===== src/rtl/mem_port_arbiter.sv =====
// Round-robin arbiter for the shared memory port: CPU (req0) and loader (req1).
// Rejects out-of-range addresses and CPU writes into the instruction region.
module mem_port_arbiter #(
  parameter int ADDR_W      = 16,
  parameter int DATA_W      = 16,
  parameter int MEM_SIZE    = 130,
  parameter int INSTR_WORDS = 100
) (
  input  logic              clk,
  input  logic              reset,
  input  logic              req0,
  input  logic              req1,
  input  logic              we0,
  input  logic              we1,
  input  logic [ADDR_W-1:0] addr0,
  input  logic [ADDR_W-1:0] addr1,
  input  logic [DATA_W-1:0] wdata0,
  input  logic [DATA_W-1:0] wdata1,
  output logic              gnt0,
  output logic              gnt1,
  output logic              done0,
  output logic              done1,
  output logic              err0,
  output logic              err1,
  output logic [DATA_W-1:0] rdata0,
  output logic [DATA_W-1:0] rdata1,
  output logic              mem_read,
  output logic              mem_write,
  output logic [ADDR_W-1:0] mem_addr,
  output logic [DATA_W-1:0] mem_wdata,
  input  logic [DATA_W-1:0] mem_rdata,
  output logic              busy
);

  localparam logic [ADDR_W-1:0] LP_MEM = ADDR_W'(MEM_SIZE);
  localparam logic [ADDR_W-1:0] LP_INS = ADDR_W'(INSTR_WORDS);

  typedef enum logic {S_IDLE, S_ACC} state_t;

  state_t            r_state;
  logic              r_last;
  logic              r_id;
  logic              r_err;
  logic              r_gnt0, r_gnt1;
  logic              r_done0, r_done1;
  logic              r_err0, r_err1;
  logic [DATA_W-1:0] r_rdata0, r_rdata1;
  logic              r_mem_read, r_mem_write;
  logic [ADDR_W-1:0] r_mem_addr;
  logic [DATA_W-1:0] r_mem_wdata;
  logic              r_busy;

  logic              w_pick1;
  logic              w_we;
  logic [ADDR_W-1:0] w_addr;
  logic [DATA_W-1:0] w_wdata;
  logic              w_err;

  // On a tie the requester that did not win last time goes first
  always_comb begin
    w_pick1 = req1 & (~req0 | ~r_last);
    w_we    = w_pick1 ? we1 : we0;
    w_addr  = w_pick1 ? addr1 : addr0;
    w_wdata = w_pick1 ? wdata1 : wdata0;
    w_err   = (w_addr >= LP_MEM) |
              (~w_pick1 & w_we & (w_addr < LP_INS));
  end

  always_ff @(posedge clk or posedge reset) begin
    if (reset) begin
      r_state     <= S_IDLE;
      r_last      <= 1'b1;
      r_id        <= 1'b0;
      r_err       <= 1'b0;
      r_gnt0      <= 1'b0;
      r_gnt1      <= 1'b0;
      r_done0     <= 1'b0;
      r_done1     <= 1'b0;
      r_err0      <= 1'b0;
      r_err1      <= 1'b0;
      r_rdata0    <= '0;
      r_rdata1    <= '0;
      r_mem_read  <= 1'b0;
      r_mem_write <= 1'b0;
      r_mem_addr  <= '0;
      r_mem_wdata <= '0;
      r_busy      <= 1'b0;
    end else begin
      r_done0 <= 1'b0;
      r_done1 <= 1'b0;
      r_err0  <= 1'b0;
      r_err1  <= 1'b0;
      case (r_state)
        S_IDLE: begin
          if (req0 | req1) begin
            r_state     <= S_ACC;
            r_id        <= w_pick1;
            r_last      <= w_pick1;
            r_err       <= w_err;
            r_gnt0      <= ~w_pick1;
            r_gnt1      <= w_pick1;
            r_busy      <= 1'b1;
            r_mem_read  <= ~w_we & ~w_err;
            r_mem_write <= w_we & ~w_err;
            r_mem_addr  <= w_addr;
            r_mem_wdata <= w_wdata;
          end
        end
        S_ACC: begin
          r_state     <= S_IDLE;
          r_gnt0      <= 1'b0;
          r_gnt1      <= 1'b0;
          r_busy      <= 1'b0;
          r_mem_read  <= 1'b0;
          r_mem_write <= 1'b0;
          r_mem_addr  <= '0;
          r_mem_wdata <= '0;
          if (r_id) begin
            r_done1  <= 1'b1;
            r_err1   <= r_err;
            r_rdata1 <= r_mem_read ? mem_rdata : '0;
          end else begin
            r_done0  <= 1'b1;
            r_err0   <= r_err;
            r_rdata0 <= r_mem_read ? mem_rdata : '0;
          end
        end
        default: r_state <= S_IDLE;
      endcase
    end
  end

  assign gnt0      = r_gnt0;
  assign gnt1      = r_gnt1;
  assign done0     = r_done0;
  assign done1     = r_done1;
  assign err0      = r_err0;
  assign err1      = r_err1;
  assign rdata0    = r_rdata0;
  assign rdata1    = r_rdata1;
  assign mem_read  = r_mem_read;
  assign mem_write = r_mem_write;
  assign mem_addr  = r_mem_addr;
  assign mem_wdata = r_mem_wdata;
  assign busy      = r_busy;

endmodule


===== config.mk =====
export PLATFORM = ihp-sg13g2
export DESIGN_NAME = mem_port_arbiter
export DESIGN_NICKNAME = d
export VERILOG_FILES = /design/src/rtl/mem_port_arbiter.sv
export SDC_FILE = /design/constraint.sdc
export NUM_CORES = 1
export LEC_CHECK = 0
export ABC_AREA = 1
export BUFFER_PORTS_ARGS = -buffer_cell sg13g2_buf_2
export CAP_MARGIN = 10
export CORE_MARGIN = 17
export CORE_UTILIZATION = 45
export CTS_BUF_LIST = sg13g2_buf_8
export DETAILED_ROUTE_END_ITERATION = 10
export HOLD_SLACK_MARGIN = 0.05
export PLACE_DENSITY = 0.82
export REMOVE_ABC_BUFFERS = 1
export SYNTH_ARGS = -nofsm -noshare
export SYNTH_HDL_FRONTEND = slang
export SYNTH_SLANG_ARGS = --single-unit

===== constraint.sdc =====
create_clock -name clk -period 2.66 [get_ports clk]
set_input_delay 0.532 -clock clk [delete_from_list [all_inputs] [get_ports clk]]
set_output_delay 0.532 -clock clk [all_outputs]
set_load 0.005 [all_outputs]

==> metrics.yaml <==
status: "finished, violations left"
violations: "max-fanout violations"
yosys.area_share.simple_pct: 20.84
ys_warn_count: 1
slew_headroom_pct: 90.50
postSynthAreaPerCell_sq_um: 17.13
wl_per_cell_um: 26.18
via_count: 3127
synthFlopType: "dfrbpq_1"
core_region_area_sq_um: 13340
final_common_cell: "buf_2"
post-route-period-util_pct: 68.43
hold_buffers: 0
grt_usage_pct: 8.749
ioPinCount: 159
drtPass1Iterations: 4
required_ns: 2.75
drive_gt1_share_pct: 36.28
fin_crit_ns: 1.820
die_w_um: 152.4
h-tree-depth: 4
setup_violations: 0
drv_fanout: 1
crit_path_frequent_cell: "buf_1"
routed_wl_um: 14790
drc_errors: 0
cp_cell_sequence: "buf_2 -> buf_1 -> nand2_2 -> buf_1 -> nor2_2 -> buf_1 -> buf_1 -> a22oi_1 -> a21oi_1"
cts_tree: "done"
antenna_cells: 0
grt_pass1_vias: 3248
critPathLaunch: "req1"
tightest_slew_ns: 0.2382
final_util_pct: 61.77
tap_cells: 0
ant_nets: 0
synth_compound_area_share_pct: 14.15
preCtsSetupSlack_ns: 0.6226
clock-sinks: 77
critPathArrivalTime_ns: 1.91
irDropWorstVdd_mv: 6.844
cts_setup_buffers: 0
cts_buffer_depth: 2
synth_cells: 368
hpwl_um: 12250
cp-endpoint: "mem_wdata[4]"
die_h_um: 152.4
grt_max_degree: 17
area_growth_pct: 30.69
clock_skew_ns: 0.002607
drt-initial-drc-count: 163
critical-path-slowest-cell: "buf_1"
cts_buffers: 17
leakage_nw: 375.8
slowest_delay_ns: 0.21
fmax_mhz: 549.4
min_path_type: "flip-flop to flip-flop"
cp-end-kind: "flip-flop"
place_congestion: 0.5780
synth_xor_area_share_pct: 0
synth.area.mux_share_pct: 0
die-area_sq_um: 23210
synth_comb_area_leader: "simple AND/OR/NAND/NOR gates"
final_cell_mix: "158 x buf_2, 77 x dfrbpq_1, 66 x nand2_1"
vias_per_cell: 5.535
p_total_mw: 3.899
drv_slew: 0
powerDensity_nw_per_um2: 473.3
grt_overflow: 0
rr_endpoint: "mem_wdata[4]"
cts_root_buf: "buf_8"
yosysSeqAreaShare_pct: 59.85
max-cap-violations: 0
antenna_found_initial: 0
cts.clk_slew.worst_paths_ns: 0.03
fill_cells: 688
start_util_pct: 47.27
worstRegToRegCells: 9
clock_latency_ns: 0.22
critical_path_peak_fanout: 8
reg2reg_setup_slack_ns: 1.12
fin_tns_setup_ns: 0
hold_viol: 0
fin_nets: 650
synth_cell_types: 23
r2r_start: "r_last"
ys_ff_latch: 77
num_rows: 30
rsz0062_at_grt: "false"
io_buffers: 158
layout_setup_ws_ns: 0.8397
synth_area_sq_um: 6303
start_kind: "input pin"
grt_pass1_wl_um: 22850
cts_resized: 0
path_class: "input pin to flip-flop"
[final cells by class]
type / count / area (sq um) / area share (%)
Sequential cell: 77 / 3772 / 45.79
Multi-Input combinational cell: 250 / 2206 / 26.78
Clock buffer: 17 / 401.0 / 4.868
Inverter: 21 / 125.2 / 1.520
Timing Repair Buffer: 197 / 1716 / 20.84
Clock inverter: 3 / 16.33 / 0.1982
[critical path: cells and delay by family]
| kind | cells | cell delay (ns) |
|---|---|---|
| and+or+nand+nor | 2 | 0.31 |
| buffers and inverters | 5 | 0.84 |
| AOI/OAI and AO/OA | 2 | 0.24 |
[through the flow]
stage / hold WS, ns / area, sq um / instances
after global placement: 0.2768 / 7820 / 545
after detailed placement: 0.2812 / 7820 / 545
after global routing: 0.3023 / 8237 / 565
after floorplan: 0.2623 / 6104 / 348
final: 0.2900 / 8237 / 565
after CTS: 0.2904 / 8237 / 565
[cell families (layout without fill, tap and decap cells)]
group | count (synthesis) | count (layout)
flops | 77 | 77
buf+inv | 41 | 238
simple gates | 158 | 158
compound gates | 92 | 92
[state kept, by name, indices dropped and copies added (netlist names)]
register   cells
mem_addr      16
mem_wdata     16
rdata0        16
rdata1        16
busy           1
done0          1
done1          1
err0           1
err1           1
gnt0           1
gnt1           1
mem_read       1
mem_write      1
r_err          1
r_id           1
r_last         1
r_state        1
[Yosys cell counts (4+ instances only)]
library cell / count / area share (%)
dfrbpq_1: 77 / 60
nand2_2: 13 / 2.2
nand2_1: 66 / 7.6
nor2_1: 40 / 4.6
nand2b_2: 4 / 0.92
o21ai_1: 36 / 5.2
inv_1: 19 / 1.6
nor2_2: 5 / 0.86
a22oi_1: 17 / 2.9
buf_1: 14 / 1.6
a21oi_1: 33 / 4.8
nand3_1: 7 / 1.0
nand2b_1: 16 / 2.3
[metal layers]
layer / routed length, um / share of wire [%] / global-route usage (%)
Metal3: 6745 / 46 / 13.93
Metal2: 7868 / 53 / 22.04
Metal4: 174 / 1.2 / 0
Metal5: 0 / 0 / 0
[where the power goes]
part / switching [mW] / internal (mW)
clock: 0.293 / 0.467
sequential: 0.142 / 2.11
combinational: 0.489 / 0.398
[how the worst min path moves through the flow]
stage | end | from | cells past startpoint
final | mem_addr[13] | mem_addr[13] | 2
after global routing | rdata1[2] | rdata1[2] | 2
after CTS | rdata1[4] | rdata1[4] | 2
after detailed placement | rdata1[4] | rdata1[4] | 2
after global placement | rdata1[2] | rdata1[2] | 2
after floorplan | err0 | r_id | 1
No activity file was read; power rests on OpenSTA's default activity.
